[src/rtl/slt_arbiter.sv]
// slt_arbiter: round-robin arbiter sharing one W-bit set-less-than comparator among NREQ requesters.
// Define SLT_ARB_SIGNED_EN to honour req_signed per requester; otherwise every compare is unsigned.
module slt_arbiter #(
   parameter int NREQ = 4,
   parameter int W    = 16,
   parameter int IDW  = 2
) (
   input  logic              clk,
   input  logic              rst,
   input  logic [NREQ-1:0]   req_valid,
   output logic [NREQ-1:0]   req_ready,
   input  logic [NREQ*W-1:0] req_a,
   input  logic [NREQ*W-1:0] req_b,
   input  logic [NREQ-1:0]   req_signed,
   output logic              res_valid,
   input  logic              res_ready,
   output logic [W-1:0]      res_out,
   output logic [IDW-1:0]    res_id
);
   typedef enum logic {EMPTY, FULL} state_t;
   state_t         state;
   logic [IDW-1:0] ptr;
   logic [IDW-1:0] win;
   logic [IDW-1:0] idx;
   logic           found;
   logic           grant_en;
   logic           xfer;
   logic           lt;
   logic [W-1:0]   a_arr [NREQ];
   logic [W-1:0]   b_arr [NREQ];
   for (genvar i = 0; i < NREQ; i++) begin : g_unpack
      assign a_arr[i] = req_a[i*W +: W];
      assign b_arr[i] = req_b[i*W +: W];
   end
   // scan ptr, ptr+1, ... modulo NREQ and keep the first valid requester
   always_comb begin
      found = 1'b0;
      win   = '0;
      idx   = '0;
      for (int k = 0; k < NREQ; k++) begin
         idx = IDW'((int'(ptr) + k) % NREQ);
         if (!found && req_valid[idx]) begin
            found = 1'b1;
            win   = idx;
         end
      end
   end
   assign grant_en  = (state == EMPTY) || res_ready;
   assign xfer      = found && grant_en && !rst;
   assign req_ready = xfer ? NREQ'(1) << win : '0;
   assign res_valid = (state == FULL);
`ifdef SLT_ARB_SIGNED_EN
   assign lt = req_signed[win] ? ($signed(a_arr[win]) < $signed(b_arr[win])) : (a_arr[win] < b_arr[win]);
`else
   logic unused_signed;
   assign unused_signed = ^req_signed;
   assign lt = a_arr[win] < b_arr[win];
`endif
   always_ff @(posedge clk or posedge rst) begin
      if (rst) begin
         state   <= EMPTY;
         ptr     <= '0;
         res_out <= '0;
         res_id  <= '0;
      end else if (xfer) begin
         state   <= FULL;
         res_out <= W'(lt);
         res_id  <= win;
         ptr     <= (win == IDW'(NREQ-1)) ? '0 : win + 1'b1;
      end else if (res_ready) begin
         state <= EMPTY;
      end
   end
endmodule
[config.mk]
export PLATFORM = asap7
export DESIGN_NAME = slt_arbiter
export DESIGN_NICKNAME = d
export VERILOG_FILES = /design/src/rtl/slt_arbiter.sv
export SDC_FILE = /design/constraint.sdc
export NUM_CORES = 1
export LEC_CHECK = 0
export ABC_CLOCK_PERIOD_IN_PS = 290
export BUFFER_PORTS_ARGS = -buffer_cell BUFx4_ASAP7_75t_R
export CAP_MARGIN = 20
export CORE_MARGIN = 1
export CORE_UTILIZATION = 40
export CORNER = BC
export DETAILED_ROUTE_END_ITERATION = 10
export PLACE_DENSITY = 0.81
export SYNTH_ARGS = -nofsm -noshare
export SYNTH_HDL_FRONTEND = slang
export SYNTH_SLANG_ARGS = --single-unit
[constraint.sdc]
# times in ps, capacitances in fF
create_clock -name clk -period 290 [get_ports clk]
set_clock_uncertainty 20 [all_clocks]
set_input_delay 29 -clock clk [delete_from_list [all_inputs] [get_ports clk]]
set_output_delay 29 -clock clk [all_outputs]
set_load 1 [all_outputs]
[asap7_excerpts/config.mk]
# Some lines of asap7/config.mk
# A value set with ?= is a default, which the design's own settings replace.
export DONT_USE_CELLS          = *x1p*_ASAP7* *xp*_ASAP7*
export DONT_USE_CELLS          += SDF* ICG*
export IO_PLACER_H             ?= M4
export IO_PLACER_V             ?= M5
export PLACE_DENSITY ?= 0.60
export MIN_ROUTING_LAYER       ?= M2
export MIN_CLK_ROUTING_LAYER   ?= M4
export MAX_ROUTING_LAYER       ?= M7
[asap7_excerpts/tech.lef]
# Some lines of asap7/lef/asap7_tech_1x_201209.lef
LAYER M2
  TYPE ROUTING ;
  DIRECTION HORIZONTAL ;
  WIDTH 0.018 ;
  PITCH 0.045 0.036 ;
END M2
LAYER M3
  TYPE ROUTING ;
  DIRECTION VERTICAL ;
  PITCH 0.036 ;
  WIDTH 0.018 ;
END M3
LAYER M4
  TYPE ROUTING ;
  DIRECTION HORIZONTAL ;
  PITCH 0.048 ;
  WIDTH 0.024 ;
END M4
LAYER M5
  TYPE ROUTING ;
  DIRECTION VERTICAL ;
  PITCH 0.048 ;
  WIDTH 0.024 ;
END M5
LAYER M6
  TYPE ROUTING ;
  DIRECTION HORIZONTAL ;
  PITCH 0.064 ;
  WIDTH 0.032 ;
END M6
LAYER M7
  TYPE ROUTING ;
  DIRECTION VERTICAL ;
  PITCH 0.064 ;
  WIDTH 0.032 ;
  TYPE ROUTING ;
  DIRECTION VERTICAL ;
END M7
# Some lines of asap7/lef/asap7sc7p5t_28_R_1x_220121a.lef
SITE asap7sc7p5t
  CLASS CORE ;
  SIZE 0.054 BY 0.270 ;
END asap7sc7p5t
[asap7_excerpts/setRC.tcl]
# Some lines of asap7/setRC.tcl
# kohm/um and fF/um, for estimates until the routed wires are extracted.
set_layer_rc -layer M2 -resistance 4.62311E-02 -capacitance 1.84542E-01
set_layer_rc -layer M3 -resistance 3.63251E-02 -capacitance 1.53955E-01
set_layer_rc -layer M4 -resistance 2.03083E-02 -capacitance 1.89434E-01
set_layer_rc -layer M5 -resistance 1.93005E-02 -capacitance 1.71593E-01
set_layer_rc -layer M6 -resistance 1.18619E-02 -capacitance 1.76146E-01
set_layer_rc -layer M7 -resistance 1.25311E-02 -capacitance 1.47030E-01
set_wire_rc -signal -resistance 3.23151E-02 -capacitance 1.73323E-01
set_wire_rc -clock -resistance 5.13971E-02 -capacitance 1.44549E-01
[asap7_excerpts/cells.lib]
/* An excerpt, not the whole library; the values are those that the flow read. Cells: for some kinds
   of gate, the type with the most instances after synthesis. Some cells of the worst setup path
   after synthesis are included. Delay tables are given for some arcs of that path, cut to the rows
   and columns near its slews and loads. Units and nominal conditions, the same in each file, are
   given once. Everything else is left out. */
/* asap7/lib/NLDM/asap7sc7p5t_AO_RVT_FF_nldm_211120.lib.gz */
library (asap7sc7p5t_AO_RVT_FF_nldm_211120) {
  delay_model : table_lookup;
  capacitive_load_unit (1,ff);
  leakage_power_unit : "1pW";
  time_unit : "1ps";
  voltage_unit : "1V";
  nom_temperature : 0;
  nom_voltage : 0.77;
  operating_conditions (PVT_0P77V_0C) {
    process : 1;
    temperature : 0;
    voltage : 0.77;
  }
  lu_table_template (delay_template_7x7_x1) {
    variable_1 : input_net_transition;
    variable_2 : total_output_net_capacitance;
  }
  cell (AO21x1_ASAP7_75t_R) {
    area : 0.08748;
    leakage_power () {
      value : 82.0151;
    }
    pin (Y) {
      direction : output;
      function : "(A1 * A2) + (B)";
    }
    pin (A1) {
      direction : input;
      capacitance : 0.620008;
    }
    pin (A2) {
      direction : input;
      capacitance : 0.634173;
    }
    pin (B) {
      direction : input;
      capacitance : 0.634463;
    }
  }
  cell (AO31x2_ASAP7_75t_R) {
    area : 0.23328;
    pin (Y) {
      direction : output;
      function : "(A1 * A2 * A3) + (B)";
      timing () {
        related_pin : "A3";
        timing_sense : positive_unate;
        timing_type : combinational;
        cell_fall (delay_template_7x7_x1) {
          index_1 ("5, 10, 20");
          index_2 ("1.44, 2.88");
          values ( \
            "14.9524, 17.1917", \
            "16.173, 18.4038", \
            "18.3768, 20.6179" \
          );
        }
      }
    }
    pin (A1) {
      direction : input;
      capacitance : 1.23661;
    }
    pin (A2) {
      direction : input;
      capacitance : 1.15767;
    }
    pin (A3) {
      direction : input;
      capacitance : 1.1476;
    }
    pin (B) {
      direction : input;
      capacitance : 0.995971;
    }
  }
}
/* asap7/lib/NLDM/asap7sc7p5t_INVBUF_RVT_FF_nldm_220122.lib.gz */
library (asap7sc7p5t_INVBUF_RVT_FF_nldm_211120) {
  lu_table_template (delay_template_7x7_x1) {
    variable_1 : input_net_transition;
    variable_2 : total_output_net_capacitance;
  }
  cell (BUFx2_ASAP7_75t_R) {
    area : 0.0729;
    leakage_power () {
      value : 86.9786;
    }
    pin (Y) {
      direction : output;
      function : "A";
    }
    pin (A) {
      direction : input;
      capacitance : 0.577042;
    }
  }
  cell (BUFx3_ASAP7_75t_R) {
    area : 0.08748;
    pin (Y) {
      direction : output;
      function : "A";
      timing () {
        related_pin : "A";
        timing_sense : positive_unate;
        timing_type : combinational;
        cell_fall (delay_template_7x7_x1) {
          index_1 ("5, 10, 20");
          index_2 ("2.88, 5.76");
          values ( \
            "13.7857, 16.5021", \
            "15.4008, 18.1104", \
            "18.4813, 21.196" \
          );
        }
      }
    }
    pin (A) {
      direction : input;
      capacitance : 0.693513;
    }
  }
  cell (INVx1_ASAP7_75t_R) {
    area : 0.04374;
    leakage_power () {
      value : 32.6162;
    }
    pin (Y) {
      direction : output;
      function : "!A";
    }
    pin (A) {
      direction : input;
      capacitance : 0.683716;
    }
  }
}
/* asap7/lib/NLDM/asap7sc7p5t_OA_RVT_FF_nldm_211120.lib.gz */
library (asap7sc7p5t_OA_RVT_FF_nldm_211120) {
  cell (OA211x2_ASAP7_75t_R) {
    area : 0.11664;
    leakage_power () {
      value : 109.87;
    }
    pin (Y) {
      direction : output;
      function : "(A1 * B * C) + (A2 * B * C)";
    }
    pin (A1) {
      direction : input;
      capacitance : 0.541166;
    }
    pin (A2) {
      direction : input;
      capacitance : 0.570419;
    }
    pin (B) {
      direction : input;
      capacitance : 0.437017;
    }
    pin (C) {
      direction : input;
      capacitance : 0.447261;
    }
  }
}
/* asap7/lib/NLDM/asap7sc7p5t_SIMPLE_RVT_FF_nldm_211120.lib.gz */
library (asap7sc7p5t_SIMPLE_RVT_FF_nldm_250407) {
  lu_table_template (delay_template_7x7) {
    variable_1 : input_net_transition;
    variable_2 : total_output_net_capacitance;
  }
  cell (AND2x2_ASAP7_75t_R) {
    area : 0.08748;
    cell_leakage_power : 91.3895;
    leakage_power () {
      value : 91.3895;
    }
    pin (Y) {
      direction : output;
      function : "(A * B)";
    }
    pin (A) {
      direction : input;
      capacitance : 0.565527;
    }
    pin (B) {
      direction : input;
      capacitance : 0.577011;
    }
  }
  cell (OR5x1_ASAP7_75t_R) {
    area : 0.11664;
    pin (Y) {
      direction : output;
      function : "(A) + (B) + (C) + (D) + (E)";
      timing () {
        related_pin : "E";
        timing_sense : positive_unate;
        timing_type : combinational;
        cell_fall (delay_template_7x7) {
          index_1 ("5, 10");
          index_2 ("0.72, 1.44");
          values ( \
            "31.5083, 34.6834", \
            "32.3439, 35.5111" \
          );
        }
      }
    }
    pin (A) {
      direction : input;
      capacitance : 0.56734;
    }
    pin (B) {
      direction : input;
      capacitance : 0.522478;
    }
    pin (C) {
      direction : input;
      capacitance : 0.520474;
    }
    pin (D) {
      direction : input;
      capacitance : 0.52088;
    }
    pin (E) {
      direction : input;
      capacitance : 0.561649;
    }
  }
}
/* asap7/lib/NLDM/asap7sc7p5t_SEQ_RVT_FF_nldm_220123.lib */
library (asap7sc7p5t_SEQ_RVT_FF_nldm_220123) {
  lu_table_template (delay_template_7x7) {
    variable_1 : input_net_transition;
    variable_2 : total_output_net_capacitance;
  }
  cell (DFFASRHQNx1_ASAP7_75t_R) {
    area : 0.37908;
    pin (QN) {
      direction : output;
      function : "IQN";
      timing () {
        related_pin : "CLK";
        timing_sense : non_unate;
        timing_type : rising_edge;
        cell_rise (delay_template_7x7) {
          index_1 ("5, 10, 20");
          index_2 ("2.88, 5.76, 11.52");
          values ( \
            "46.3054, 55.9834, 72.4464", \
            "47.8334, 57.5094, 74.0094", \
            "50.5411, 60.2201, 76.7139" \
          );
        }
      }
    }
    pin (CLK) {
      direction : input;
      capacitance : 0.503152;
    }
    pin (D) {
      direction : input;
      capacitance : 0.623429;
    }
    pin (RESETN) {
      direction : input;
      capacitance : 0.802909;
    }
    pin (SETN) {
      direction : input;
      capacitance : 1.16446;
    }
    ff (IQN,IQNN) {
      clear : "!SETN";
      clocked_on : "CLK";
      next_state : "!D";
      preset : "!RESETN";
    }
  }
}
### After elaboration in Yosys (flattened, before gate mapping)

Index checks and enable logic that the tools add are counted.
Widths: inputs -> output; s select.

* flip-flop bits (word level): 6
* bits of input ports: 139
* output and inout bits: 23

* add/subtract/negate cells: 4
* order comparisons: 6
* eq/ne operators: 1
* shift operators: 1
* muxes and demuxes: 26
* bitwise operators: 2
* reductions and logical operators: 11

Operators with widths (number)
* $bmux 16 s2: 2
* $mux 16: 4
* $lt 16x16->1: 1
* $lt 2x3->1 const B: 4
* $mux 1: 10
* $mux 2: 5
* $bmux 1 s2: 4
* $logic_and 1x1->1: 5
* $add 2x1->2 const B: 2
* $add 2x2->2 const B: 2
* $logic_not 1->1: 4
* $mux 4: 1
* $shl 1x2->4 const A: 1
* $ge 3x3->1 const B: 1
* $not 2->3: 1
* $eq 2x2->1 const B: 1
* $reduce_bool 2->1: 1
* $logic_or 1x1->1: 1
* $not 1->1: 1

### Depth between registers and ports, before layout

* word-level depth: 17
* mapped depth: 12
* depth with buffers taken out: 10

### Worst setup path after synthesis

No wires, ideal clock.

* path kind: flip-flop to flip-flop
* start point: register ptr[1]
* end point: register res_out[0]
* setup time: 5.2 ps
* data arrival time: 275.9 ps
* slack: -11.1 ps
* stages on the path, launching flop included: 12
* clock period less this slack: 301.1 ps
* path through: DFFASRHQNx1 > OAI21x1 > AO221x2 > BUFx3 > OA211x2 > AO211x2 > OA211x2 > OR5x1 > AO31x2 > AO31x2 > AO211x2 > OA21x2

* cells in the longest elaborated chain, start to end: 17

Ends and longest elaborated chain
* start, declared: line 22 `logic [IDW-1:0] ptr;`
* start signal, assigned: line 69 `ptr <= (win == IDW'(NREQ-1)) ? '0 : win + 1'b1;`
* branches (longest 17 deep; another with $add 2x1->2)
* end signal, assigned: line 67 `res_out <= W'(lt);`
* end, declared: line 17 `output logic [W-1:0] res_out,`

Several ways; the timed one is not identified. The select of a mux whose other input is x is not followed.
A chain may end at the register's enable or synchronous reset.

### Worst setup path after layout

Ends and elaborated chain as after synthesis.

### The excerpt's cells in the synthesized netlist

Instances and area
* AO21x1: number 51, area of all instances 4.461 sq um
* OA211x2: number 34, area of all instances 3.966 sq um
* BUFx2: number 31, area of all instances 2.260 sq um
* INVx1: number 30, area of all instances 1.312 sq um
* AND2x2: number 22, area of all instances 1.925 sq um
* DFFASRHQNx1: number 6, area of all instances 2.274 sq um
* BUFx3: number 5, area of all instances 0.437 sq um
* AO31x2: number 2, area of all instances 0.467 sq um
* OR5x1: number 1, area of all instances 0.117 sq um
* other types (30): number 120, area of all instances 15.207 sq um
* all cells: number 302, area of all instances 32.426 sq um

### Worst setup path after synthesis, arc by arc

No wires, ideal clock.

* path kind: flip-flop to flip-flop
* launch clock arrival: 0.0 ps

Arc by arc
* DFFASRHQNx1: arc CLK -> QN, transitions rise -> rise, input slew 0.0 ps, load capacitance 4.68 fF, cell delay 50.8 ps, output arrival 50.8 ps
* OAI21x1: arc B -> Y, transitions rise -> fall, input slew 37.7 ps, load capacitance 0.53 fF, cell delay 11.1 ps, output arrival 62.0 ps
* AO221x2: arc C -> Y, transitions fall -> fall, input slew 13.1 ps, load capacitance 4.57 fF, cell delay 33.2 ps, output arrival 95.1 ps
* BUFx3: arc A -> Y, transitions fall -> fall, input slew 18.2 ps, load capacitance 4.30 fF, cell delay 19.3 ps, output arrival 114.4 ps
* OA211x2: arc B -> Y, transitions fall -> fall, input slew 10.7 ps, load capacitance 0.90 fF, cell delay 26.3 ps, output arrival 140.7 ps
* AO211x2: arc B -> Y, transitions fall -> fall, input slew 9.9 ps, load capacitance 1.43 fF, cell delay 18.0 ps, output arrival 158.7 ps
* OA211x2: arc B -> Y, transitions fall -> fall, input slew 7.7 ps, load capacitance 0.56 fF, cell delay 24.7 ps, output arrival 183.4 ps
* OR5x1: arc E -> Y, transitions fall -> fall, input slew 9.0 ps, load capacitance 1.15 fF, cell delay 34.1 ps, output arrival 217.5 ps
* AO31x2: arc A3 -> Y, transitions fall -> fall, input slew 13.7 ps, load capacitance 1.15 fF, cell delay 16.5 ps, output arrival 234.0 ps
* AO31x2: arc A3 -> Y, transitions fall -> fall, input slew 6.2 ps, load capacitance 0.95 fF, cell delay 14.5 ps, output arrival 248.5 ps
* AO211x2: arc A2 -> Y, transitions fall -> fall, input slew 5.7 ps, load capacitance 0.63 fF, cell delay 15.9 ps, output arrival 264.4 ps
* OA21x2: arc B -> Y, transitions fall -> fall, input slew 5.8 ps, load capacitance 0.62 fF, cell delay 11.5 ps, output arrival 275.9 ps

* data arrival time: 275.9 ps
* required time: 264.8 ps
* slack: -11.1 ps

==> impl_metrics.env <==
export IMPL_ys_top_cells_by_area="AO21x1 (14%), OA211x2 (12%), AO211x2 (7.2%)"
export IMPL_power_mw=1.08
export IMPL_numClockSinks=6
export IMPL_num_rows=33
export IMPL_syn_cell_area_sq_um=32.4
export IMPL_vias=3535
export IMPL_setup_slack_ps=-17.5
export IMPL_clkLatencyLatePin_ps=27
export IMPL_final_nets=610
export IMPL_dieArea_sq_um=121
export IMPL_syn_avg_cell_area_sq_um=0.107
export IMPL_r2r_setup_slack_ps=-17
export IMPL_grt_pass1_wl_um=1540
export IMPL_drcViolationCount=0
export IMPL_io_buffers=142
export IMPL_h_tree_depth=1
export IMPL_r2r_end="res_out[0]$_DFFE_PP0P_"
export IMPL_grt_overflow=0
export IMPL_cts_made_buffers=3
export IMPL_hold_class="input port to flip-flop"
export IMPL_cap_violations=0
export IMPL_crit_start="ptr[1]$_DFFE_PP0P_"
export IMPL_io_pins=162
export IMPL_required_ps=292
export IMPL_cpMostUsedCell="OA21x2"
export IMPL_drive_gt1_share_pct=61.6
export IMPL_antennaDiodeCount=0
export IMPL_status="finished, violations left"
export IMPL_cp_slowest_stage_delay_ps=52
export IMPL_ys_types=39
export IMPL_routedWlPerCell_um=1.85
export IMPL_synth_main_ff_cell="DFFASRHQNx1"
export IMPL_track_usage_pct=9.60
export IMPL_fmax_mhz=3250
export IMPL_initial_core_util_pct=40.6
export IMPL_violations="setup timing"
export IMPL_synth_seq_area_share_pct=7.01
export IMPL_dp_cells=523
export IMPL_cts_tree="done"
export IMPL_worstReg2RegStart="ptr[1]$_DFFE_PP0P_"
export IMPL_endpoint="res_out[0]$_DFFE_PP0P_"
export IMPL_cp_max_fo=4
export IMPL_syn_inst=302
export IMPL_cts_buffer_depth=2
export IMPL_critPathLaunchType="flip-flop"
export IMPL_p_leak_nw=31.2
export IMPL_setup_viol=1
export IMPL_drt_pass1_iter_count=4
export IMPL_hold_viol_final=0
export IMPL_place_hpwl_um=834
export IMPL_grt_pass1_vias=3528
export IMPL_ys_top_cells_by_count="AO21x1 (51), OA211x2 (34), BUFx2 (31)"
export IMPL_worstPathArrival_ps=310
export IMPL_path_class="flip-flop to flip-flop"
export IMPL_fin_crit_sh_pct=106
export IMPL_yosysMostFrequentCell="AO21x1"
export IMPL_die_h_um=11.0
export IMPL_post_route_min_period_ps=307
export IMPL_final_cell_area_sq_um=51.2
export IMPL_drt_wl_total_um=989
export IMPL_ant_nets=0
export IMPL_place_congestion=0.543
export IMPL_fin_cells=535
export IMPL_ff2ff_path_depth=11
export IMPL_cts_root_buf="BUFx2"
export IMPL_ys_seq_elements=6
export IMPL_slowest_stage="DFFASRHQNx1"
export IMPL_synth_area_leader_cell="AO21x1"
export IMPL_path_clk_slew_ps=11
export IMPL_grt_max_degree=26
export IMPL_synth_top_area_share_pct=13.8
export IMPL_ys_warn_count=1
export IMPL_core_sq_um=79.9
export IMPL_worst_slew_pin_slew_ps=48.1
export IMPL_critPathCaptureType="flip-flop"
export IMPL_syn_to_final_growth_pct=57.9
export IMPL_drv_slew=0
export IMPL_async_reset_ff_share_pct=100
export IMPL_drt_iter0_markers=65
export IMPL_rsz0062_at_grt="true"
export IMPL_die_w_um=11.0
export IMPL_vias_per_cell=6.61
export IMPL_p_per_area_nw_per_um2=21200
export IMPL_dpl_cell_area_sq_um=50.1
export IMPL_ir_drop_uv=7150
export IMPL_max_slew_margin_pct=85.0
export IMPL_crit_chain="OAI21x1 > AO221x2 > BUFx3 > OA211x2 > AO21x1 > OA21x2 > XNOR2x1 > OR4x1 > OR4x2 > OA21x2 > OA21x2"
==> registers in the layout, indices dropped and copies added (netlist names) <==
signal     count
res_out        1
res_valid      1
res_id         2
ptr            2
==> critical path, delay by kind of cell, from the launching register on <==
family	cells	cell delay (ps)
compound gates	7	139
simple gates	2	58
flops	1	52
buf+inv	1	17
xor+xnor	1	15
==> power breakdown <==
group,total (mW),internal [mW],switching [mW]
sequential,0.0568,0.0451,0.0117
combinational,1.00,0.578,0.422
clock,0.0262,0.0138,0.0124
total,1.08,0.637,0.446
==> placed cells by master, fill, tap and decap left out, types with 5 or more instances in the layout <==
master | Yosys | final
BUFx4 | 0 | 142
AO21x1 | 51 | 51
OA211x2 | 34 | 34
INVx1 | 30 | 30
BUFx3 | 5 | 29
AND2x2 | 22 | 21
TIELOx1 | 1 | 15
OA21x2 | 13 | 14
BUFx6f | 2 | 12
NOR2x1 | 10 | 10
AO211x2 | 10 | 10
NAND2x1 | 9 | 9
AND3x1 | 9 | 9
OR3x1 | 9 | 9
AOI21x1 | 8 | 8
AOI211x1 | 7 | 7
DFFASRHQNx1 | 6 | 6
TIEHIx1 | 1 | 6
OAI21x1 | 5 | 5
XNOR2x2 | 5 | 5
==> worst min path at each step <==
| stage | from | endpoint | cells past startpoint | slack, ps |
|---|---|---|---|---|
| 2_1_floorplan | rst | ptr[0]$_DFFE_PP0P_ | 1 | 6 |
| 3_3_place_gp | rst | res_id[1]$_DFFE_PP0P_ | 2 | 23 |
| 3_5_place_dp | rst | res_id[1]$_DFFE_PP0P_ | 2 | 23 |
| 4_1_cts | res_ready | res_valid$_DFFE_PP0P_ | 3 | 4 |
| 5_1_grt | res_ready | res_valid$_DFFE_PP0P_ | 3 | 5 |
| 6_report | res_ready | res_valid$_DFFE_PP0P_ | 3 | 4 |
==> stage by stage <==
stage	utilization, %	setup slack, ps	setup TNS [ps]	hold slack (ps)
after global routing	64.1	-22.4	-22.4	4.57
after detailed placement	62.7	-19.8	-19.8	22.9
after CTS	63.3	-17.7	-17.7	4.13
after floorplan	-	-9.87	-9.87	6.44
after global placement	62.7	-18.9	-18.9	22.8
final	64.1	-17.5	-17.5	4.04
==> logic make-up after synthesis <==
family                     count (synthesis)  share of synthesized area, %
AOI/OAI and AO/OA                        147                          55.4
buffers and inverters                     70                          14.0
and+or+nand+nor                           66                          18.1
xor gates and xnor gates                   8                          4.05
DFF                                        6                          7.01
adders and majority gates                  3                          1.21
other                                      2                         0.270
==> cell type report <==
cell class,count,area (sq um)
inverter,30,1.31
tap,66,1.92
clock buffer,3,0.219
timing repair buffer,184,18.9
fill,452,28.7
tie,21,0.919
sequential,6,2.27
multi-input combinational,225,25.7
==> per-layer routing <==
metal / routed length, um / GRT usage (%) / vias to the layer above
M2: 338 / 19.7 / 1782
M7: 0 / 0 / -
M1: - / - / 1400
M4: 115 / 3.64 / 88
M3: 446 / 18.8 / 265
M5: 88 / 4.81 / 0
M6: 0 / 0 / 0
==> what timing repair did <==
item                                    4_1_cts  5_1_grt
endpoints found under the setup margin        1        1
gates cloned                                  1        0
resized for setup                             1        2
pin swaps                                     1        1
setup buffers                                 1        6
hold buffers                                  1        0
hold endpoints to repair                      6        0
(Power assumes the default switching activity.)
